Note: the PDK is modified. The flow below ran on ASAP7 with modified .lib files, in which the cells' delays, pin capacitances and power were randomly rescaled. The results are therefore not those of the original ASAP7. The other PDK files (.lef, .gds, wire RC) are unchanged.

### src/rtl/vc_arbiter_pkg.sv
// ---------------------------------------------------------------------------
// vc_arbiter_pkg
//   Shared definitions for the virtual-channel transmit scheduler:
//   - arb_state_t : FSM state encoding (IDLE, ARB, WAIT)
//   - DEFAULT_DATA_WIDTH / DEFAULT_DEST_BIT : word layout shared with the
//     VC FIFOs, so both sides agree on width and routing-bit position.
//   - WEIGHT_CNT_WIDTH : width of the VC0 weighting counter.
// ---------------------------------------------------------------------------
package vc_arbiter_pkg;

  localparam int DEFAULT_DATA_WIDTH = 6;
  localparam int DEFAULT_DEST_BIT   = 4;
  localparam int WEIGHT_CNT_WIDTH   = 4;

  typedef enum logic [1:0] {
    IDLE = 2'd0,
    ARB  = 2'd1,
    WAIT = 2'd2
  } arb_state_t;

endpackage : vc_arbiter_pkg

### src/rtl/vc_arb_select.sv
// ---------------------------------------------------------------------------
// vc_arb_select
//   Purely combinational eligibility and grant logic for vc_arbiter.
//
//   Ports:
//     vc0_empty, vc1_empty         in  VC FIFO empty flags
//     vc0_head, vc1_head           in  VC FIFO head words
//     d0_almost_full, d1_almost_full in destination back-pressure flags
//     weight_cnt                   in  consecutive VC0 grants while VC1 waited
//     grant_vc0, grant_vc1         out one-hot (or zero) grant decision
//     grant_dest                   out destination of the granted word
//     grant_data                   out granted head word (0 when no grant)
//     next_weight_cnt              out weight_cnt value to load if granted
// ---------------------------------------------------------------------------
module vc_arb_select
  import vc_arbiter_pkg::*;
#(
  parameter int DATA_WIDTH = DEFAULT_DATA_WIDTH,
  parameter int DEST_BIT   = DEFAULT_DEST_BIT,
  parameter int WEIGHT     = 3
) (
  input  logic                        vc0_empty,
  input  logic                        vc1_empty,
  input  logic [DATA_WIDTH-1:0]       vc0_head,
  input  logic [DATA_WIDTH-1:0]       vc1_head,
  input  logic                        d0_almost_full,
  input  logic                        d1_almost_full,
  input  logic [WEIGHT_CNT_WIDTH-1:0] weight_cnt,
  output logic                        grant_vc0,
  output logic                        grant_vc1,
  output logic                        grant_dest,
  output logic [DATA_WIDTH-1:0]       grant_data,
  output logic [WEIGHT_CNT_WIDTH-1:0] next_weight_cnt
);

  localparam logic [WEIGHT_CNT_WIDTH-1:0] WEIGHT_C = WEIGHT_CNT_WIDTH'(WEIGHT);

  logic vc0_dest;
  logic vc1_dest;
  logic vc0_eligible;
  logic vc1_eligible;

  assign vc0_dest = vc0_head[DEST_BIT];
  assign vc1_dest = vc1_head[DEST_BIT];

  // A VC is skipped only when its own destination is full, so a blocked VC
  // never stalls the other one.
  assign vc0_eligible = !vc0_empty && !(vc0_dest ? d1_almost_full : d0_almost_full);
  assign vc1_eligible = !vc1_empty && !(vc1_dest ? d1_almost_full : d0_almost_full);

  // NOTE: every output gets a default at the top of the block, so no path
  // through the if/else chain can leave one unassigned and infer a latch.
  always_comb begin
    grant_vc0       = 1'b0;
    grant_vc1       = 1'b0;
    grant_dest      = 1'b0;
    grant_data      = '0;
    next_weight_cnt = weight_cnt;

    if (vc0_eligible && vc1_eligible) begin
      // Both compete: VC0 keeps winning until it has used its weight.
      if (weight_cnt < WEIGHT_C) grant_vc0 = 1'b1;
      else                       grant_vc1 = 1'b1;
    end else if (vc0_eligible) begin
      grant_vc0 = 1'b1;
    end else if (vc1_eligible) begin
      grant_vc1 = 1'b1;
    end

    if (grant_vc0) begin
      grant_dest = vc0_dest;
      grant_data = vc0_head;
      // The counter only tracks VC0 wins that made VC1 wait; an
      // uncontested VC0 grant restarts the count.
      if (vc1_eligible)
        next_weight_cnt = (weight_cnt < WEIGHT_C) ? weight_cnt + 1'b1 : WEIGHT_C;
      else
        next_weight_cnt = '0;
    end else if (grant_vc1) begin
      grant_dest      = vc1_dest;
      grant_data      = vc1_head;
      next_weight_cnt = '0;
    end
  end

endmodule : vc_arb_select

### src/rtl/vc_arbiter.sv
// ---------------------------------------------------------------------------
// vc_arbiter
//   Transmit-side scheduler moving words from two virtual-channel FIFOs
//   (VC0, VC1) into two destination FIFOs (D0, D1). VC0 is weighted: it
//   may take up to WEIGHT consecutive grants while VC1 waits. Each grant is
//   followed by a WAIT bubble so the source FIFO's registered head can
//   advance, giving at most one word every two cycles.
//
//   Ports:
//     clk             in  system clock, rising edge
//     reset           in  asynchronous active-high reset
//     init            in  0 holds the FSM in IDLE with outputs cleared
//     vc0_empty/vc1_empty         in  VC FIFO empty flags
//     vc0_head/vc1_head           in  VC FIFO head words
//     d0_almost_full/d1_almost_full in destination back-pressure
//     vc0_pop/vc1_pop             out one-cycle VC read enables
//     d0_push/d1_push             out one-cycle destination write enables
//     data_out                    out word being pushed, 0 otherwise
//     active                      out 1 whenever the FSM is not IDLE
//   All outputs are registered.
// ---------------------------------------------------------------------------
module vc_arbiter
  import vc_arbiter_pkg::*;
#(
  parameter int DATA_WIDTH = DEFAULT_DATA_WIDTH,
  parameter int DEST_BIT   = DEFAULT_DEST_BIT,
  parameter int WEIGHT     = 3   // legal range 1..15
) (
  input  logic                  clk,
  input  logic                  reset,
  input  logic                  init,
  input  logic                  vc0_empty,
  input  logic                  vc1_empty,
  input  logic [DATA_WIDTH-1:0] vc0_head,
  input  logic [DATA_WIDTH-1:0] vc1_head,
  input  logic                  d0_almost_full,
  input  logic                  d1_almost_full,
  output logic                  vc0_pop,
  output logic                  vc1_pop,
  output logic                  d0_push,
  output logic                  d1_push,
  output logic [DATA_WIDTH-1:0] data_out,
  output logic                  active
);

  arb_state_t                  state;
  logic [WEIGHT_CNT_WIDTH-1:0] weight_cnt;

  logic                        grant_vc0;
  logic                        grant_vc1;
  logic                        grant_dest;
  logic [DATA_WIDTH-1:0]       grant_data;
  logic [WEIGHT_CNT_WIDTH-1:0] next_weight_cnt;

  vc_arb_select #(
    .DATA_WIDTH (DATA_WIDTH),
    .DEST_BIT   (DEST_BIT),
    .WEIGHT     (WEIGHT)
  ) u_select (
    .vc0_empty       (vc0_empty),
    .vc1_empty       (vc1_empty),
    .vc0_head        (vc0_head),
    .vc1_head        (vc1_head),
    .d0_almost_full  (d0_almost_full),
    .d1_almost_full  (d1_almost_full),
    .weight_cnt      (weight_cnt),
    .grant_vc0       (grant_vc0),
    .grant_vc1       (grant_vc1),
    .grant_dest      (grant_dest),
    .grant_data      (grant_data),
    .next_weight_cnt (next_weight_cnt)
  );

  // NOTE: all state and output registers use non-blocking assignments so
  // every register samples pre-edge values and ordering within the block
  // cannot change behaviour.
  always_ff @(posedge clk or posedge reset) begin
    if (reset) begin
      state      <= IDLE;
      weight_cnt <= '0;
      vc0_pop    <= 1'b0;
      vc1_pop    <= 1'b0;
      d0_push    <= 1'b0;
      d1_push    <= 1'b0;
      data_out   <= '0;
      active     <= 1'b0;
    end else if (!init) begin
      // Synchronous hold: any strobe already on the outputs lives out its
      // cycle and is cleared here.
      state      <= IDLE;
      weight_cnt <= '0;
      vc0_pop    <= 1'b0;
      vc1_pop    <= 1'b0;
      d0_push    <= 1'b0;
      d1_push    <= 1'b0;
      data_out   <= '0;
      active     <= 1'b0;
    end else begin
      // Strobes are single-cycle: cleared unless a grant is issued below.
      vc0_pop  <= 1'b0;
      vc1_pop  <= 1'b0;
      d0_push  <= 1'b0;
      d1_push  <= 1'b0;
      data_out <= '0;
      // With init high every successor state is ARB or WAIT.
      active   <= 1'b1;

      case (state)
        IDLE: begin
          state <= ARB;
        end
        ARB: begin
          if (grant_vc0 || grant_vc1) begin
            vc0_pop    <= grant_vc0;
            vc1_pop    <= grant_vc1;
            d0_push    <= !grant_dest;
            d1_push    <= grant_dest;
            data_out   <= grant_data;
            weight_cnt <= next_weight_cnt;
            state      <= WAIT;
          end
        end
        WAIT: begin
          state <= ARB;
        end
        default: begin
          state <= IDLE;
        end
      endcase
    end
  end

endmodule : vc_arbiter

### config.mk
export PLATFORM = asap7
export DESIGN_NAME = vc_arbiter
export DESIGN_NICKNAME = d
export VERILOG_FILES = /design/src/rtl/vc_arbiter_pkg.sv /design/src/rtl/vc_arb_select.sv /design/src/rtl/vc_arbiter.sv
export SDC_FILE = /design/constraint.sdc
export NUM_CORES = 1
export LEC_CHECK = 0
export BUFFER_PORTS_ARGS = -buffer_cell BUFx3_ASAP7_75t_R
export CELL_PAD_IN_SITES_DETAIL_PLACEMENT = 1
export CELL_PAD_IN_SITES_GLOBAL_PLACEMENT = 2
export CORE_UTILIZATION = 28
export CORNER = TC
export DETAILED_ROUTE_END_ITERATION = 16
export PLACE_DENSITY_LB_ADDON = 0.15
export SLEW_MARGIN = 20
export SYNTH_ARGS = -nofsm -noshare
export SYNTH_HDL_FRONTEND = slang
export SYNTH_SLANG_ARGS = --single-unit
export TC_NLDM_LIB_FILES = /design/modified/asap7sc7p5t_AO_RVT_TT_nldm_211120.lib /design/modified/asap7sc7p5t_INVBUF_RVT_TT_nldm_220122.lib /design/modified/asap7sc7p5t_OA_RVT_TT_nldm_211120.lib /design/modified/asap7sc7p5t_SIMPLE_RVT_TT_nldm_211120.lib /design/modified/asap7sc7p5t_SEQ_RVT_TT_nldm_220123.lib
export TNS_END_PERCENT = 50
### constraint.sdc
# times in ps, capacitances in fF
create_clock -name clk -period 240 [get_ports clk]
set_input_delay 24 -clock clk [delete_from_list [all_inputs] [get_ports clk]]
set_output_delay 24 -clock clk [all_outputs]
set_load 3 [all_outputs]
### asap7_excerpts/config.mk
# From asap7/config.mk (excerpt)
# A value set with ?= is a default, which the design's own settings replace.
export DONT_USE_CELLS          = *x1p*_ASAP7* *xp*_ASAP7*
export DONT_USE_CELLS          += SDF* ICG*
export MIN_ROUTING_LAYER       ?= M2
export MIN_CLK_ROUTING_LAYER   ?= M4
export MAX_ROUTING_LAYER       ?= M7
### asap7_excerpts/tech.lef
# From asap7/lef/asap7_tech_1x_201209.lef (excerpt)
LAYER M2
  TYPE ROUTING ;
  DIRECTION HORIZONTAL ;
  WIDTH 0.018 ;
  PITCH 0.045 0.036 ;
END M2
LAYER M3
  TYPE ROUTING ;
  DIRECTION VERTICAL ;
  PITCH 0.036 ;
  WIDTH 0.018 ;
END M3
LAYER M4
  TYPE ROUTING ;
  DIRECTION HORIZONTAL ;
  PITCH 0.048 ;
  WIDTH 0.024 ;
END M4
LAYER M5
  TYPE ROUTING ;
  DIRECTION VERTICAL ;
  PITCH 0.048 ;
  WIDTH 0.024 ;
END M5
LAYER M6
  TYPE ROUTING ;
  DIRECTION HORIZONTAL ;
  PITCH 0.064 ;
  WIDTH 0.032 ;
END M6
LAYER M7
  TYPE ROUTING ;
  DIRECTION VERTICAL ;
  PITCH 0.064 ;
  WIDTH 0.032 ;
  TYPE ROUTING ;
  DIRECTION VERTICAL ;
END M7
# From asap7/lef/asap7sc7p5t_28_R_1x_220121a.lef (excerpt)
SITE asap7sc7p5t
  CLASS CORE ;
  SIZE 0.054 BY 0.270 ;
END asap7sc7p5t
### asap7_excerpts/setRC.tcl
# From asap7/setRC.tcl (excerpt)
# Resistance in kohm and capacitance in fF, per um of wire. Final timing uses extracted values instead.
set_layer_rc -layer M2 -resistance 4.62311E-02 -capacitance 1.84542E-01
set_layer_rc -layer M3 -resistance 3.63251E-02 -capacitance 1.53955E-01
set_layer_rc -layer M4 -resistance 2.03083E-02 -capacitance 1.89434E-01
set_layer_rc -layer M5 -resistance 1.93005E-02 -capacitance 1.71593E-01
set_layer_rc -layer M6 -resistance 1.18619E-02 -capacitance 1.76146E-01
set_layer_rc -layer M7 -resistance 1.25311E-02 -capacitance 1.47030E-01
set_wire_rc -signal -resistance 3.23151E-02 -capacitance 1.73323E-01
set_wire_rc -clock -resistance 5.13971E-02 -capacitance 1.44549E-01
### asap7_excerpts/modified/cells.lib
/* modified .lib (not the original values) */
/* An excerpt, not the whole library; the values are the modified ones that the flow read. It holds,
   for a selection of cell families, the type with the most instances after synthesis of run 1. Some
   cells of the worst setup path after layout of run 1 are included. Some of that path's arcs have
   their delay table, with only the index points near the path's slews and loads. Where several
   tables fit an arc's edges, the slowest sets its delay; tables that set no delay on this path are
   left out. Further tables are examples, with their first few index points only. All files have the
   units and conditions of the first. Everything else is left out. */
/* /design/modified/asap7sc7p5t_AO_RVT_TT_nldm_211120.lib (modified) */
library (asap7sc7p5t_AO_RVT_TT_nldm_211120) {
  delay_model : table_lookup;
  capacitive_load_unit (1,ff);
  leakage_power_unit : "1pW";
  time_unit : "1ps";
  voltage_unit : "1V";
  nom_voltage : 0.7;
  lu_table_template (delay_template_7x7_x1) {
    variable_1 : input_net_transition;
    variable_2 : total_output_net_capacitance;
  }
  cell (AO32x1_ASAP7_75t_R) {
    area : 0.11664;
    leakage_power () {
      value : 135.601;
    }
    pin (Y) {
      direction : output;
      function : "(A1 * A2 * A3) + (B1 * B2)";
      max_capacitance : 46.08;
      timing () {
        related_pin : "A2";
        timing_sense : positive_unate;
        timing_type : combinational;
        when : "(A1 * A3 * B1 * !B2)";
        cell_rise (delay_template_7x7_x1) {
          index_1 ("10, 20, 40");
          index_2 ("0.72, 1.44");
          values ( \
            "28.0622, 32.4999", \
            "30.8891, 35.3215", \
            "35.7905, 40.3119" \
          );
        }
      }
    }
    pin (A1) {
      direction : input;
      capacitance : 0.396895;
      rise_capacitance : 0.393824;
      fall_capacitance : 0.396895;
    }
    pin (A2) {
      direction : input;
      capacitance : 0.329329;
      rise_capacitance : 0.329329;
      fall_capacitance : 0.326414;
    }
    pin (A3) {
      direction : input;
      capacitance : 0.367608;
      rise_capacitance : 0.367608;
      fall_capacitance : 0.36423;
    }
    pin (B1) {
      direction : input;
      capacitance : 0.35001;
      rise_capacitance : 0.35001;
      fall_capacitance : 0.349999;
    }
    pin (B2) {
      direction : input;
      capacitance : 0.316895;
      rise_capacitance : 0.316895;
      fall_capacitance : 0.312424;
    }
  }
}
/* /design/modified/asap7sc7p5t_INVBUF_RVT_TT_nldm_220122.lib (modified) */
library (asap7sc7p5t_INVBUF_RVT_TT_nldm_211120) {
  lu_table_template (delay_template_7x7_x1) {
    variable_1 : input_net_transition;
    variable_2 : total_output_net_capacitance;
  }
  power_lut_template (power_template_7x7_x1) {
    variable_1 : input_transition_time;
    variable_2 : total_output_net_capacitance;
  }
  cell (BUFx3_ASAP7_75t_R) {
    area : 0.08748;
    pin (Y) {
      direction : output;
      function : "A";
      max_capacitance : 92.16;
      timing () {
        related_pin : "A";
        timing_sense : positive_unate;
        timing_type : combinational;
        cell_rise (delay_template_7x7_x1) {
          index_1 ("20, 40");
          index_2 ("2.88, 5.76");
          values ( \
            "31.1957, 36.9366", \
            "38.4545, 44.2914" \
          );
        }
      }
    }
    pin (A) {
      direction : input;
      capacitance : 0.497376;
      rise_capacitance : 0.497376;
      fall_capacitance : 0.497357;
    }
  }
  cell (BUFx6f_ASAP7_75t_R) {
    area : 0.1458;
    leakage_power () {
      value : 241.47;
    }
    pin (Y) {
      direction : output;
      function : "A";
      max_capacitance : 184.32;
      internal_power () {
        related_pin : "A";
        rise_power (power_template_7x7_x1) {
          index_1 ("5, 10, 20");
          index_2 ("2.88, 5.76, 11.52");
          values ( \
            "0.415597, 0.434423, 0.453199", \
            "0.407041, 0.424515, 0.44351", \
            "0.395057, 0.409621, 0.425922" \
          );
        }
      }
    }
    pin (A) {
      direction : input;
      capacitance : 0.950267;
      rise_capacitance : 0.949335;
      fall_capacitance : 0.950267;
    }
  }
  cell (INVx1_ASAP7_75t_R) {
    area : 0.04374;
    leakage_power () {
      value : 60.879;
    }
    pin (Y) {
      direction : output;
      function : "!A";
      max_capacitance : 46.08;
      internal_power () {
        related_pin : "A";
        rise_power (power_template_7x7_x1) {
          index_1 ("5, 10, 20");
          index_2 ("0.72, 1.44");
          values ( \
            "0.171422, 0.175907", \
            "0.163894, 0.168126", \
            "0.161255, 0.163929" \
          );
        }
      }
    }
    pin (A) {
      direction : input;
      capacitance : 0.564134;
      rise_capacitance : 0.564134;
      fall_capacitance : 0.563879;
    }
  }
  cell (INVx2_ASAP7_75t_R) {
    area : 0.05832;
    pin (Y) {
      direction : output;
      function : "!A";
      max_capacitance : 92.16;
      timing () {
        related_pin : "A";
        timing_sense : negative_unate;
        timing_type : combinational;
        cell_rise (delay_template_7x7_x1) {
          index_1 ("10, 20, 40");
          index_2 ("1.44, 2.88, 5.76");
          values ( \
            "11.5911, 15.6624, 23.7171", \
            "15.499, 20.7469, 29.0927", \
            "20.8165, 28.1169, 38.9357" \
          );
        }
      }
    }
    pin (A) {
      direction : input;
      capacitance : 1.08546;
      rise_capacitance : 1.08546;
      fall_capacitance : 1.08437;
    }
  }
}
/* /design/modified/asap7sc7p5t_OA_RVT_TT_nldm_211120.lib (modified) */
library (asap7sc7p5t_OA_RVT_TT_nldm_211120) {
  lu_table_template (delay_template_7x7_x1) {
    variable_1 : input_net_transition;
    variable_2 : total_output_net_capacitance;
  }
  cell (OA21x2_ASAP7_75t_R) {
    area : 0.10206;
    leakage_power () {
      value : 215.165;
    }
    pin (Y) {
      direction : output;
      function : "(A1 * B) + (A2 * B)";
      max_capacitance : 92.16;
      timing () {
        related_pin : "A1";
        timing_sense : positive_unate;
        timing_type : combinational;
        cell_rise (delay_template_7x7_x1) {
          index_1 ("5, 10, 20");
          index_2 ("1.44, 2.88");
          values ( \
            "34.0765, 40.0346", \
            "36.5336, 42.4876", \
            "41.8815, 47.7451" \
          );
        }
      }
    }
    pin (A1) {
      direction : input;
      capacitance : 0.532497;
      rise_capacitance : 0.525259;
      fall_capacitance : 0.532497;
    }
    pin (A2) {
      direction : input;
      capacitance : 0.561495;
      rise_capacitance : 0.560567;
      fall_capacitance : 0.561495;
    }
    pin (B) {
      direction : input;
      capacitance : 0.549748;
      rise_capacitance : 0.549748;
      fall_capacitance : 0.542507;
    }
  }
}
/* /design/modified/asap7sc7p5t_SIMPLE_RVT_TT_nldm_211120.lib (modified) */
library (asap7sc7p5t_SIMPLE_RVT_TT_nldm_211120) {
  lu_table_template (delay_template_7x7_x1) {
    variable_1 : input_net_transition;
    variable_2 : total_output_net_capacitance;
  }
  cell (AND2x2_ASAP7_75t_R) {
    area : 0.08748;
    leakage_power () {
      value : 166.262;
    }
    pin (Y) {
      direction : output;
      function : "(A * B)";
      max_capacitance : 92.16;
    }
    pin (A) {
      direction : input;
      capacitance : 0.43016;
      rise_capacitance : 0.43016;
      fall_capacitance : 0.418392;
    }
    pin (B) {
      direction : input;
      capacitance : 0.468427;
      rise_capacitance : 0.468162;
      fall_capacitance : 0.468427;
    }
  }
  cell (AND3x2_ASAP7_75t_R) {
    area : 0.10206;
    pin (Y) {
      direction : output;
      function : "(A * B * C)";
      max_capacitance : 92.16;
      timing () {
        related_pin : "B";
        timing_sense : positive_unate;
        timing_type : combinational;
        cell_rise (delay_template_7x7_x1) {
          index_1 ("20, 40");
          index_2 ("1.44, 2.88");
          values ( \
            "46.1296, 52.3227", \
            "52.6039, 58.8256" \
          );
        }
      }
    }
    pin (A) {
      direction : input;
      capacitance : 0.525508;
      rise_capacitance : 0.524358;
      fall_capacitance : 0.525508;
    }
    pin (B) {
      direction : input;
      capacitance : 0.490216;
      rise_capacitance : 0.490216;
      fall_capacitance : 0.480038;
    }
    pin (C) {
      direction : input;
      capacitance : 0.519861;
      rise_capacitance : 0.519861;
      fall_capacitance : 0.508961;
    }
  }
  cell (NOR3x1_ASAP7_75t_R) {
    area : 0.16038;
    leakage_power () {
      value : 75.8857;
    }
    pin (Y) {
      direction : output;
      function : "(!A * !B * !C)";
      max_capacitance : 46.08;
      timing () {
        related_pin : "A";
        timing_sense : negative_unate;
        timing_type : combinational;
        cell_rise (delay_template_7x7_x1) {
          index_1 ("5, 10");
          index_2 ("0.72, 1.44");
          values ( \
            "10.996, 14.5813", \
            "12.6121, 16.2968" \
          );
        }
      }
    }
    pin (A) {
      direction : input;
      capacitance : 1.00004;
      rise_capacitance : 1.00004;
      fall_capacitance : 0.997698;
    }
    pin (B) {
      direction : input;
      capacitance : 0.97144;
      rise_capacitance : 0.932497;
      fall_capacitance : 0.97144;
    }
    pin (C) {
      direction : input;
      capacitance : 0.938752;
      rise_capacitance : 0.895698;
      fall_capacitance : 0.938752;
    }
  }
  cell (OR3x1_ASAP7_75t_R) {
    area : 0.08748;
    leakage_power () {
      value : 92.8593;
    }
    pin (Y) {
      direction : output;
      function : "(A) + (B) + (C)";
      max_capacitance : 46.08;
      timing () {
        related_pin : "A";
        timing_sense : positive_unate;
        timing_type : combinational;
        cell_rise (delay_template_7x7_x1) {
          index_1 ("5, 10, 20");
          index_2 ("0.72, 1.44");
          values ( \
            "16.7639, 20.6199", \
            "18.8753, 22.724", \
            "22.4978, 26.3558" \
          );
        }
      }
    }
    pin (A) {
      direction : input;
      capacitance : 0.573764;
      rise_capacitance : 0.573764;
      fall_capacitance : 0.57173;
    }
    pin (B) {
      direction : input;
      capacitance : 0.53647;
      rise_capacitance : 0.525491;
      fall_capacitance : 0.53647;
    }
    pin (C) {
      direction : input;
      capacitance : 0.536748;
      rise_capacitance : 0.524744;
      fall_capacitance : 0.536748;
    }
  }
  cell (TIEHIx1_ASAP7_75t_R) {
    area : 0.04374;
    leakage_power () {
      value : 0.543636;
    }
    pin (H) {
      direction : output;
      function : "1";
    }
  }
}
/* /design/modified/asap7sc7p5t_SEQ_RVT_TT_nldm_220123.lib (modified) */
library (asap7sc7p5t_SEQ_RVT_TT_nldm_220123) {
  lu_table_template (delay_template_7x7) {
    variable_1 : input_net_transition;
    variable_2 : total_output_net_capacitance;
  }
  power_lut_template (passive_power_template_7x1) {
    variable_1 : input_transition_time;
  }
  cell (DFFASRHQNx1_ASAP7_75t_R) {
    area : 0.37908;
    leakage_power () {
      value : 193.332;
    }
    pin (QN) {
      direction : output;
      function : "IQN";
      max_capacitance : 46.08;
      timing () {
        related_pin : "CLK";
        timing_sense : non_unate;
        timing_type : rising_edge;
        cell_fall (delay_template_7x7) {
          index_1 ("10, 20, 40, 80");
          index_2 ("0.72, 1.44, 2.88");
          values ( \
            "54.0278, 59.8579, 68.9454", \
            "57.3852, 63.2169, 72.3062", \
            "63.0432, 68.8819, 77.9739", \
            "71.2421, 77.1001, 86.1947" \
          );
        }
      }
    }
    pin (CLK) {
      direction : input;
      capacitance : 0.314771;
      rise_capacitance : 0.314771;
      fall_capacitance : 0.313545;
      internal_power () {
        when : "(!D * !RESETN * !SETN * !QN)";
        rise_power (passive_power_template_7x1) {
          index_1 ("5, 10, 20");
          values ( \
            "0.403191, 0.398803, 0.391434" \
          );
        }
      }
    }
    pin (D) {
      direction : input;
      capacitance : 0.381942;
      rise_capacitance : 0.381942;
      fall_capacitance : 0.379953;
    }
    pin (RESETN) {
      direction : input;
      capacitance : 0.503057;
      rise_capacitance : 0.503057;
      fall_capacitance : 0.50138;
    }
    pin (SETN) {
      direction : input;
      capacitance : 0.734026;
      rise_capacitance : 0.732523;
      fall_capacitance : 0.734026;
    }
    ff (IQN,IQNN) {
      clear : "!SETN";
      clocked_on : "CLK";
      next_state : "!D";
      preset : "!RESETN";
    }
  }
}
(results with the modified .lib)
# --- Yosys cells after proc, flatten, opt, wreduce, memory -nomap -nowiden ---
# Cells that the tools add are included.
totals:
  input_bits: 19
  out_inout_bits: 11
  elab_cells: 67
  regBits: 17
classes:
  addsub: 1
  order_cmp: 1
  muxes: 39
  n_eq_ne: 6
  n_reduce_logical: 12
ops:
  columns: ["operator", "count"]
  rows:
  - ["$mux W6", 5]
  - ["$mux W4", 7]
  - ["$mux W1", 24]
  - ["$logic_not A1 Y1", 5]
  - ["$add A4 B1 Y4 const B", 1]
  - ["$lt A4 B2 Y1 const B", 1]
  - ["$mux W2", 2]
  - ["$ne A2 B1 Y1 const B", 2]
  - ["$pmux W2 S2", 1]
  - ["$logic_and A1 B1 Y1", 3]
  - ["$ne A3 B1 Y1 const B", 1]
  - ["$ne A3 B3 Y1 const B", 1]
  - ["$reduce_and A3 Y1", 1]
  - ["$eq A2 B1 Y1 const B", 1]
  - ["$eq A2 B2 Y1 const B", 1]
  - ["$logic_not A2 Y1", 1]
  - ["$reduce_or A2 Y1", 1]
  - ["$logic_or A1 B1 Y1", 1]

# --- Logic depth before layout (Yosys ltp) ---
# Gate-level depths: netlist of run 1.
depth:
  word_depth: 12
  mapped_depth: 5
  ltp_nobuf: 4

# --- Hierarchy ---
# From an unflattened synthesis of run 1, not the netlist that was laid out.
unflattened:
  hier_cells: 98
  hier_area_um2: 14.099
modules_own_cells:
  columns: ["module", "instances", "seq_area_each_um2", "area_each_um2", "cells_each"]
  rows:
  - ["vc_arbiter", 1, 6.444, 9.769, 62]
  - ["vc_arb_select", 1, 0.000, 4.330, 36]

# --- Worst setup path after synthesis of run 1 ---
# OpenSTA, ideal clock, no wires.
synth_path:
  path_kind: "input -> register"
  start: "input port vc1_head[4]"
  end: "register data_out[4]"
  arrival_time_ps: 239.7
  t_required_ps: 231.7
  path_buffers: 0
  slack_ps: -8.0
  setup_ps: 8.3
  stages: 4
  path_cell_list: "INVx1 > AOI211x1 > OA211x2 > OA21x2"
synth_via:
  elab_chain_len: 11
synth_lines:
  columns: ["item", "line", "source"]
  rows:
  - ["start: declaration", "vc_arbiter.sv:35", "input logic [DATA_WIDTH-1:0] vc1_head,"]
  - ["$mux W1", "vc_arb_select.sv:49", "assign vc1_eligible = !vc1_empty && !(vc1_dest ? d1_almost_full : d0_almost_full);"]
  - ["$logic_not A1 Y1", "vc_arb_select.sv:49", null]
  - ["$logic_and A1 B1 Y1", "vc_arb_select.sv:49", null]
  - ["$mux W1", "vc_arb_select.sv:66", "end else if (vc1_eligible) begin"]
  - ["$mux W1", "vc_arb_select.sv:64", "end else if (vc0_eligible) begin"]
  - ["$mux W1", "vc_arb_select.sv:60", "if (vc0_eligible && vc1_eligible) begin"]
  - ["$mux W6", "vc_arb_select.sv:79", "end else if (grant_vc1) begin"]
  - ["$mux W6", "vc_arb_select.sv:70", "if (grant_vc0) begin"]
  - ["$mux W6 *", "vc_arbiter.sv:113", "if (grant_vc0 || grant_vc1) begin"]
  - ["$mux W6 *", "vc_arbiter.sv:108", "case (state)"]
  - ["$mux W6 *", "vc_arbiter.sv:87", "end else if (!init) begin"]
  - ["end signal: assignment", "vc_arbiter.sv:118", "data_out <= grant_data;"]
  - ["end: declaration", "vc_arbiter.sv:42", "output logic [DATA_WIDTH-1:0] data_out,"]
# Every way passes the cells marked *; elsewhere a longest branch is shown, timed or not.
# A chain may end at the register's enable or synchronous reset.

# --- Worst setup path after layout of run 1 ---
layout_path:
  start: "register state[0]"
  end: "register data_out[3]"
layout_via:
  elab_chain_len: 3
layout_lines:
  columns: ["item", "line", "source"]
  rows:
  - ["start: declaration", "vc_arbiter.sv:46", "arb_state_t state;"]
  - ["start signal: assignment", "vc_arbiter.sv:79", "state <= IDLE;"]
  - ["start signal: assignment", "vc_arbiter.sv:90", "state <= IDLE;"]
  - ["start signal: assignment", "vc_arbiter.sv:110", "state <= ARB;"]
  - ["$eq A2 B1 Y1", "vc_arbiter.sv:108", null]
  - ["$mux W6", "vc_arbiter.sv:108", null]
  - ["$mux W6", "vc_arbiter.sv:87", null]
# No other way between the ends.

# --- Cells and area after synthesis of run 1, for the excerpt's cell types ---
synth_cell_usage:
  columns: ["lib_cell", "count", "total_area_um2"]
  rows:
  - ["INVx1", 20, 0.875]
  - ["DFFASRHQNx1", 14, 5.307]
  - ["AO32x1", 6, 0.700]
  - ["BUFx6f", 5, 0.729]
  - ["AND2x2", 5, 0.437]
  - ["OA21x2", 3, 0.306]
  - ["OR3x1", 2, 0.175]
  - ["NOR3x1", 1, 0.160]
  - ["TIEHIx1", 1, 0.044]
  - ["other types (11)", 19, 2.406]
  - ["all cells", 76, 11.139]

# --- Worst setup path after layout of run 1, arc by arc ---
# Loads are pin plus wire capacitance. Wire resistance can move a delay away from a plain table lookup.
layout_path_start:
  path_kind: "register -> register"
  launch_clk_at_ps: 54.8
layout_arcs:
  columns: ["lib_cell", "arc", "edges", "input_wire_delay_ps", "in_slew_ps", "load_cap_fF", "cell_delay_ps", "t_out_ps"]
  rows:
  - ["DFFASRHQNx1", "CLK -> QN", "rise -> fall", 0.0, 29.1, 1.97, 69.0, 123.8]
  - ["INVx2", "A -> Y", "fall -> rise", 0.2, 32.3, 2.87, 25.2, 149.2]
  - ["AND3x2", "B -> Y", "rise -> rise", 0.1, 29.0, 2.58, 53.8, 203.1]
  - ["BUFx3", "A -> Y", "rise -> rise", 0.3, 29.4, 2.90, 34.5, 238.0]
  - ["AO32x1", "A2 -> Y", "rise -> rise", 0.2, 18.3, 0.67, 30.1, 268.3]
layout_path_end:
  arrival_time_ps: 268.4
  t_required_ps: 277.8
  slack_ps: 9.4

(results with the modified .lib)
==> results of run 1 <==
==> layout by cell type (no fill, tap or decap) <==
master,netlist,layout
AO32x1,6,6
BUFx2,3,16
AND2x2,5,5
BUFx8,0,1
AND4x1,2,2
AND3x2,0,1
BUFx3,0,32
NOR2x1,1,1
AND2x4,1,1
AOI211x1,4,4
INVx2,0,2
AO33x2,1,1
OA211x2,1,1
TIEHIx1,1,14
AO211x2,1,1
OAI21x1,2,2
AOI21x1,2,2
OA21x2,3,3
NOR3x1,1,1
INVx1,20,18
OR3x1,2,2
DFFASRHQNx1,14,14
==> worst paths after layout <==
kind                             start     endpoint  slack (ps)
setup / recovery              state[0]  data_out[3]           9
hold / removal             vc0_head[0]  data_out[0]          15
setup reg to reg              state[0]  data_out[3]           9
hold reg to reg               state[0]     state[0]          82
max in group asynchronous        reset  data_out[1]         191
min in group asynchronous        reset       active          23
==> stage by stage <==
step           power (mW)  cell area [sq um]  worst slack, ps  utilization, %
6_report            0.141               16.3             9.44            41.9
5_1_grt             0.146               16.3            0.553            41.9
4_1_cts             0.142               16.3             2.73            41.8
3_5_place_dp        0.100               14.9           -0.800            38.4
3_3_place_gp        0.100               14.9           -0.797            38.4
2_1_floorplan      0.0900               11.8            -1.58               -
==> kinds of logic (layout without fill, tap and decap cells) <==
family	after synthesis	after routing	share of synthesized area, %
other cells	1	14	0.393
flops	14	14	47.6
simple gates	13	13	11.6
compound gates	20	20	24.0
buf+inv	28	69	16.4
==> sequential cells by signal, summed over array words and instances (netlist names) <==
register	flops
state	2
vc1_pop	1
d0_push	1
weight_cnt	2
data_out	6
vc0_pop	1
active	1
==> power by group through the flow <==
stage                     Sequential, mW  Combinational, mW  Clock (mW)
after global placement            0.0707             0.0294           0
after global routing              0.0686             0.0345      0.0429
after floorplan                   0.0705             0.0195           0
after detailed placement          0.0707             0.0296           0
final                             0.0685             0.0325      0.0398
after CTS                         0.0686             0.0326      0.0406
==> cells in the mapped netlist <==
| library cell | number |
|---|---|
| AND2x2 | 5 |
| DFFASRHQNx1 | 14 |
| AND2x4 | 1 |
| OA21x2 | 3 |
| BUFx2 | 3 |
| AND4x1 | 2 |
| AO32x1 | 6 |
| OA211x2 | 1 |
| INVx1 | 20 |
| NOR3x1 | 1 |
| AND3x1 | 1 |
| BUFx6f | 5 |
| AO33x2 | 1 |
| AOI211x1 | 4 |
| OR3x1 | 2 |
| AOI21x1 | 2 |
| AO211x2 | 1 |
| TIEHIx1 | 1 |
| NOR2x1 | 1 |
| OAI21x1 | 2 |
==> what timing repair did <==
| item | 4_1_cts | 5_1_grt |
|---|---|---|
| hold buffers | 13 | 0 |
| endpoints found under the hold margin | 10 | 0 |
| resized for setup | 0 | 1 |
| setup endpoints to repair | 0 | 5 |
==> critical path: stages (launching register included) <==
cell         delay, ps
DFFASRHQNx1         69
INVx2               25
AND3x2              54
BUFx3               35
AO32x1              30
==> layer usage <==
layer / part of all wire, % / up-vias / track usage (%)
M1: - / 341 / -
M2: 35 / 443 / 8.57
M3: 47 / 46 / 9.15
M4: 7.8 / 21 / 1.71
M5: 8.7 / 0 / 3.20
M6: 0 / 0 / 0
M7: 0 / - / 0
==> area by class of cell <==
| cell class | count | share of cell area, % |
|---|---|---|
| Sequential cell | 14 | 32.6 |
| Timing Repair Buffer | 45 | 23.0 |
| Multi-Input combinational cell | 33 | 24.4 |
| Inverter | 20 | 5.55 |
| Tap cell | 46 | 8.24 |
| Clock buffer | 4 | 2.42 |
| Tie cell | 14 | 3.76 |
==> results_dict.tcl, run 1 <==
set metrics [dict create \
    cp-start-kind "flop" \
    hold_slack_ps 14.8 \
    grt_setup_unrepaired "no" \
    postCtsSetupBuffers 0 \
    grt_pass1_vias 939 \
    slew-limit-headroom_pct 61.4 \
    cts_tree "done" \
    leakage_nw 9.27 \
    drt-total-wl_um 230 \
    power.internal_uw 107 \
    cts_buffer_depth 2 \
    path_class "reg -> reg" \
    routedWlPerCell_um 1.31 \
    yosys.area.top_type "DFFASRHQNx1" \
    synthTopCellsByArea "DFFASRHQNx1, INVx1, BUFx6f, AO32x1, AOI211x1" \
    place_inst 159 \
    outcome "complete, no violations" \
    grt_usage_pct 4.58 \
    cap_violations 0 \
    start_util_pct 28.6 \
    switchingPower_uw 33.6 \
    clock_skew_ps 2.88 \
    synth_top_area_share_pct 47.6 \
    seq_area_sq_um 5.31 \
    fin_nets 150 \
    io_buffers 29 \
    cts.sinks 14 \
    insertion_delay_ps 55 \
    ys_seq_area_share_pct 47.6 \
    drv_slew 0 \
    grt_pass1_wl_um 387 \
    drive_above_1_share_pct 49.2 \
    drt_iter0_drc 12 \
    clock.fmax_mhz 4340 \
    setup_viol 0 \
    wl_m4_um 18 \
    critPathRequiredTime_ps 278 \
    syn-cell-area_sq_um 11.1 \
    endpoint_kind "flop" \
    min_delay_path_depth 3 \
    tns_ps 0 \
    peakVddDrop_uv 1950 \
    multi_input_area_sq_um 3.98 \
    m2_length_um 80 \
    route.vias.total 851 \
    die_w_um 8.31 \
    yosysWarnings 1 \
    grt_overflow 0 \
    path_max_fanout 6 \
    nFillCells 267 \
    cp.arrival_ps 268 \
    dp_hpwl_um 184 \
    htree_levels 1 \
    seqPwrFrac_pct 48.7 \
    rows 23 \
    finalCritPeriodShare_pct 96.1 \
    ioPinCount 30 \
    gp_congestion 0.458 \
    swShare_pct 23.9 \
    ant_nets 0 \
    syn_inst 76 \
    power_density_nw_per_um2 8650 \
    worst_hold_path_type "in -> reg" \
    finalHoldViolCount 0 \
    ys_ff_latch 14 \
    area_delta_synth_final_pct 46.2 \
    worst_pin_slew_ps 123 \
    cts_inserted_buffers 3 \
    wl_m3_um 109 \
    dr.pass1.iters 2 \
    fin_cells 176 \
    clkSlewWorstSetupHoldPaths_ps 29 \
    syn_area_per_cell_sq_um 0.147 \
    power.share.clock_pct 28.3 \
    grt_max_degree 15 \
    min_period_ps 231 \
    power_frac_comb_pct 23.1 \
    die_h_um 8.31 \
    cts-root-buf "BUFx2" \
    fp.coreArea_sq_um 38.9 \
    fp.dieArea_sq_um 69.0 \
    rr_worst_depth 4 \
    via_per_inst 4.84 \
    yosysUniqueCellTypes 20 \
    antenna_cells 0 \
    drc_errors 0 \
]
Power figures use the tool's default switching activity.
==> run 2: changes to the inputs <==
--- a/config.mk
+++ b/config.mk
@@ -11,7 +11,7 @@
 export CORE_UTILIZATION = 28
 export CORNER = TC
 export DETAILED_ROUTE_END_ITERATION = 16
-export PLACE_DENSITY_LB_ADDON = 0.15
+export PLACE_DENSITY_LB_ADDON = 0.1
 export SLEW_MARGIN = 20
 export SYNTH_ARGS = -nofsm -noshare
 export SYNTH_HDL_FRONTEND = slang
(results with the modified .lib)
==> run 2 against run 1 <==
  * The run now ends with hold timing unresolved
  * Maximum frequency up 0.39%
  * Cell area up 0.81%
  * Hold slack worse by 16 ps
  * Clock power about the same
  * Sequential share of layout area down 0.26 points
  * Count of clock-buffer cells in the layout unchanged
  * Critical path depth unchanged
  * Clock skew about the same
  * Non-clock buffer count up 1
  * First-iteration DRC count down 25%
  * Utilization up 0.34 points
  * Flip-flop and latch count unchanged
  * Critical path type unchanged
  * Largest power group unchanged
==> results_dict.tcl, run 2 (synthesized netlist as in run 1, its figures left out) <==
set metrics [dict create \
    power_density_nw_per_um2 8580 \
    grt_max_degree 15 \
    ioPinCount 30 \
    leakage_nw 9.56 \
    antenna_cells 0 \
    grt_setup_unrepaired "no" \
    via_per_inst 4.77 \
    cts-root-buf "BUFx2" \
    grt_pass1_wl_um 376 \
    dr.pass1.iters 2 \
    crit_chain "INVx2 > AND3x2 > BUFx3 > AO32x1" \
    insertion_delay_ps 54 \
    min_period_ps 230 \
    io_buffers 29 \
    cap_violations 0 \
    grt_pass1_vias 854 \
    gp_congestion 0.463 \
    cp-start-kind "flop" \
    swShare_pct 23.7 \
    power.internal_uw 107 \
    finalHoldViolCount 14 \
    fp.coreArea_sq_um 38.9 \
    dp_hpwl_um 183 \
    drive_above_1_share_pct 50.4 \
    cp.arrival_ps 267 \
    critical_path_depth 4 \
    critPathTopFamily "flip-flops" \
    setup_viol 0 \
    path_class "reg -> reg" \
    largest_reg_flops 6 \
    endpoint_kind "flop" \
    critPathRequiredTime_ps 277 \
    nFillCells 270 \
    peakVddDrop_uv 2350 \
    rr_worst_depth 4 \
    clock_skew_ps 2.88 \
    grt_usage_pct 4.39 \
    clkSlewWorstSetupHoldPaths_ps 29 \
    slew-limit-headroom_pct 62.3 \
    die_w_um 8.31 \
    finalCritPeriodShare_pct 95.7 \
    slowest_stage "DFFASRHQNx1" \
    ant_nets 0 \
    area_delta_synth_final_pct 47.4 \
    violations "hold timing" \
    routedWlPerCell_um 1.29 \
    critPathBufInv 2 \
    htree_levels 1 \
    power.share.clock_pct 28.1 \
    cts.sinks 14 \
    fin_nets 151 \
    tns_ps 0 \
    drt-total-wl_um 228 \
    start_util_pct 28.6 \
    fp.dieArea_sq_um 69.0 \
    drc_errors 0 \
    cpPeakStageDelay_ps 69 \
    outcome "finished, violations left" \
    final_common_cell "BUFx3" \
    switchingPower_uw 33.5 \
    clock.fmax_mhz 4350 \
    place_inst 158 \
    reg_top3 "data_out (6), state (2), weight_cnt (2)" \
    seqPwrFrac_pct 48.6 \
    die_h_um 8.31 \
    worst_pin_slew_ps 121 \
    drt_iter0_drc 9 \
    path_max_fanout 6 \
    worst_hold_path_type "in -> async" \
    regMostFlops "data_out" \
    rows 23 \
    total_power_uw 141 \
    grt_overflow 0 \
    drv_slew 0 \
    fin_cells 177 \
    cts_inserted_buffers 3 \
    mostFrequentLayoutCells "BUFx3, INVx1, DFFASRHQNx1, TIEHIx1, BUFx2" \
    cts_tree "done" \
    route.vias.total 844 \
    power_frac_comb_pct 23.3 \
    cts_buffer_depth 2 \
    hold_slack_ps -1.21 \
]
[run 2: changes by cell type in the layout (fill, tap and decap cells not counted)]
cell,before,now
INVx1,18,17
BUFx3,32,35
INVx2,2,3
BUFx2,16,14
[run 2: power groups by stage]
stage,clock network [mW],registers (mW),logic [mW]
6_report,0.0396,0.0685,0.0328
5_1_grt,0.0422,0.0685,0.0348
4_1_cts,0.0406,0.0685,0.0317
3_5_place_dp,0,0.0707,0.0291
3_3_place_gp,0,0.0707,0.0289
2_1_floorplan,0,0.0705,0.0195
[run 2: final timing paths]
| kind | from | endpoint | slack, ps |
|---|---|---|---|
| max | state[0] | data_out[3] | 10 |
| min | reset | active | -1 |
| max reg2reg | state[0] | data_out[3] | 10 |
| min reg2reg | weight_cnt[1] | weight_cnt[1] | 97 |
| max in group asynchronous | reset | weight_cnt[0] | 217 |
| min in group clk | init | active | 2 |
[run 2: final cells by class]
| cell class | count | area [sq um] | share of cell area [%] |
|---|---|---|---|
| Timing Repair Buffer | 46 | 3.86 | 23.5 |
| Inverter | 20 | 0.919 | 5.60 |
| Multi-Input combinational cell | 33 | 3.98 | 24.2 |
| Tap cell | 46 | 1.34 | 8.17 |
| Clock buffer | 4 | 0.394 | 2.40 |
| Tie cell | 14 | 0.612 | 3.73 |
| Sequential cell | 14 | 5.31 | 32.3 |
[run 2: metal layers]
layer	GRT usage (%)	routed length (um)	up-vias
M4	1.95	17	18
M6	0	0	0
M5	2.75	18	0
M3	8.58	101	40
M7	0	0	-
M1	-	-	343
M2	8.42	91	443
[run 2: metrics by stage]
step | hold slack [ps] | setup slack (ps) | utilization [%] | area, sq um
final | -1.21 | 10.3 | 42.2 | 16.4
after detailed placement | 40.7 | -2.42 | 38.2 | 14.8
after global routing | 0.312 | 2.01 | 42.2 | 16.4
after floorplan | 13.6 | -1.58 | - | 11.8
after global placement | 40.5 | 2.68 | 38.2 | 14.8
after CTS | 0.717 | 2.85 | 41.2 | 16.0
[run 2: repair_timing]
action,4_1_cts,5_1_grt
hold buffers,11,0
gates resized for setup,0,2
endpoints found under the hold margin,6,0
setup endpoints to repair,0,7
setup buffers,0,4
==> run 3: changes to the inputs <==
--- a/config.mk
+++ b/config.mk
@@ -6,9 +6,9 @@
 export NUM_CORES = 1
 export LEC_CHECK = 0
 export BUFFER_PORTS_ARGS = -buffer_cell BUFx3_ASAP7_75t_R
-export CELL_PAD_IN_SITES_DETAIL_PLACEMENT = 1
-export CELL_PAD_IN_SITES_GLOBAL_PLACEMENT = 2
-export CORE_UTILIZATION = 28
+export CELL_PAD_IN_SITES_DETAIL_PLACEMENT = 0
+export CELL_PAD_IN_SITES_GLOBAL_PLACEMENT = 1
+export CORE_UTILIZATION = 35
 export CORNER = TC
 export DETAILED_ROUTE_END_ITERATION = 16
 export PLACE_DENSITY_LB_ADDON = 0.1
(results with the modified .lib)
==> run 3 against run 2 <==
  * The run now ends clean
  * First-iteration DRC count grew 22%
  * Final cell count fell by 4.5%
  * Wire length shrank 13%
  * Critical path type unchanged
==> results_dict.tcl, run 3 (synthesized netlist as in run 1, its figures left out) <==
set metrics [dict create \
    cpPeakStageDelay_ps 72 \
    fin_nets 150 \
    ant_nets 0 \
    leakage_nw 9.29 \
    via_per_inst 4.92 \
    grt_max_degree 15 \
    largest_reg_flops 6 \
    cp.arrival_ps 268 \
    io_buffers 29 \
    cts-root-buf "BUFx2" \
    mostFrequentLayoutCells "BUFx3, INVx1, BUFx2" \
    hold_slack_ps 2.84 \
    start_util_pct 37.1 \
    peakVddDrop_uv 3280 \
    critPathTopFamily "flip-flops" \
    final_common_cell "BUFx3" \
    cp-start-kind "flop" \
    reg_top3 "data_out (6), state (2), weight_cnt (2)" \
    cts_tree "done" \
    critPathBufInv 1 \
    fp.coreArea_sq_um 30.0 \
    grt_overflow 0 \
    ioPinCount 30 \
    total_power_uw 127 \
    worst_slack_ps 10.2 \
    finalHoldViolCount 0 \
    critPathRequiredTime_ps 278 \
    grt_usage_pct 4.59 \
    slew-limit-headroom_pct 60.8 \
    drt-total-wl_um 199 \
    dp_slack_ps 2.71 \
    slowest_stage "DFFASRHQNx1" \
    rows 20 \
    gp_congestion 0.472 \
    cts.sinks 14 \
    dr.pass1.iters 2 \
    cts_buffer_depth 2 \
    worst_pin_slew_ps 126 \
    clock_skew_ps 1.71 \
    drc_errors 0 \
    insertion_delay_ps 53 \
    power_density_nw_per_um2 7920 \
    clock.fmax_mhz 4350 \
    path_class "reg -> reg" \
    worst_hold_path_type "in -> async" \
    drv_slew 0 \
    drive_above_1_share_pct 48.8 \
    die_w_um 7.64 \
    r2r_setup_slack_ps 10 \
    dp_hpwl_um 162 \
    area_delta_synth_final_pct 43.7 \
    min_period_ps 230 \
    setup_viol 0 \
    cts_inserted_buffers 3 \
    crit_chain "INVx1 > AND4x1 > OA21x2 > AO33x2" \
    htree_levels 1 \
    drt_iter0_drc 11 \
    finalCritPeriodShare_pct 95.8 \
    clkSlewWorstSetupHoldPaths_ps 24 \
    route.vias.total 832 \
    grt_pass1_vias 854 \
    grt_pass1_wl_um 339 \
    endpoint_kind "flop" \
    outcome "complete, no violations" \
    cap_violations 0 \
    regMostFlops "data_out" \
    die_h_um 7.64 \
    fp.dieArea_sq_um 58.4 \
    antenna_cells 0 \
    routedWlPerCell_um 1.18 \
    path_max_fanout 4 \
]
[run 3: report_power, final]
part | internal, mW | switching, mW
Clock | 0.0106 | 0.0153
Combinational | 0.0179 | 0.0145
Sequential | 0.0675 | 0.00113
[run 3: timing repair]
action | in CTS | in global routing
setup endpoints to repair | 0 | 6
resized for setup | 0 | 1
setup buffers | 0 | 2
hold buffers | 11 | 1
hold endpoints to repair | 6 | 1
[run 3: layer usage]
layer / vias to the layer above / global-route usage [%] / wire length (um)
M7: - / 0 / 0
M6: 0 / 0 / 0
M5: 0 / 2.81 / 14
M4: 23 / 2.40 / 20
M3: 39 / 9.06 / 94
M2: 430 / 8.39 / 69
M1: 340 / - / -
[run 3: path summary, 6_finish.rpt]
kind,startpoint,to,cells after the start
min in group clk,vc0_head[2],data_out[2],3
max reg2reg,weight_cnt[0],weight_cnt[1],4
min reg2reg,state[0],state[0],2
max in group asynchronous,reset,data_out[4],2
min,reset,active,2
max,weight_cnt[0],weight_cnt[1],4
[run 3: cell type report]
cell class	count	area [sq um]
flip-flops and latches	14	5.31
well taps	40	1.17
inverters	20	0.904
clock buffers	3	0.219
multi-input cells	33	3.98
tie cells	14	0.612
repair buffers	45	3.82
fillers	177	14.0
[run 3: metrics by stage]
step                TNS, ps  cells  util (%)  instance area [sq um]
floorplan             -1.58     89         -                   11.8
global placement          0    152      49.0                   14.7
detailed placement        0    152      49.0                   14.7
CTS                       0    166      52.4                   15.7
global route         -0.720    169      53.3                   16.0
finish                    0    169      53.3                   16.0
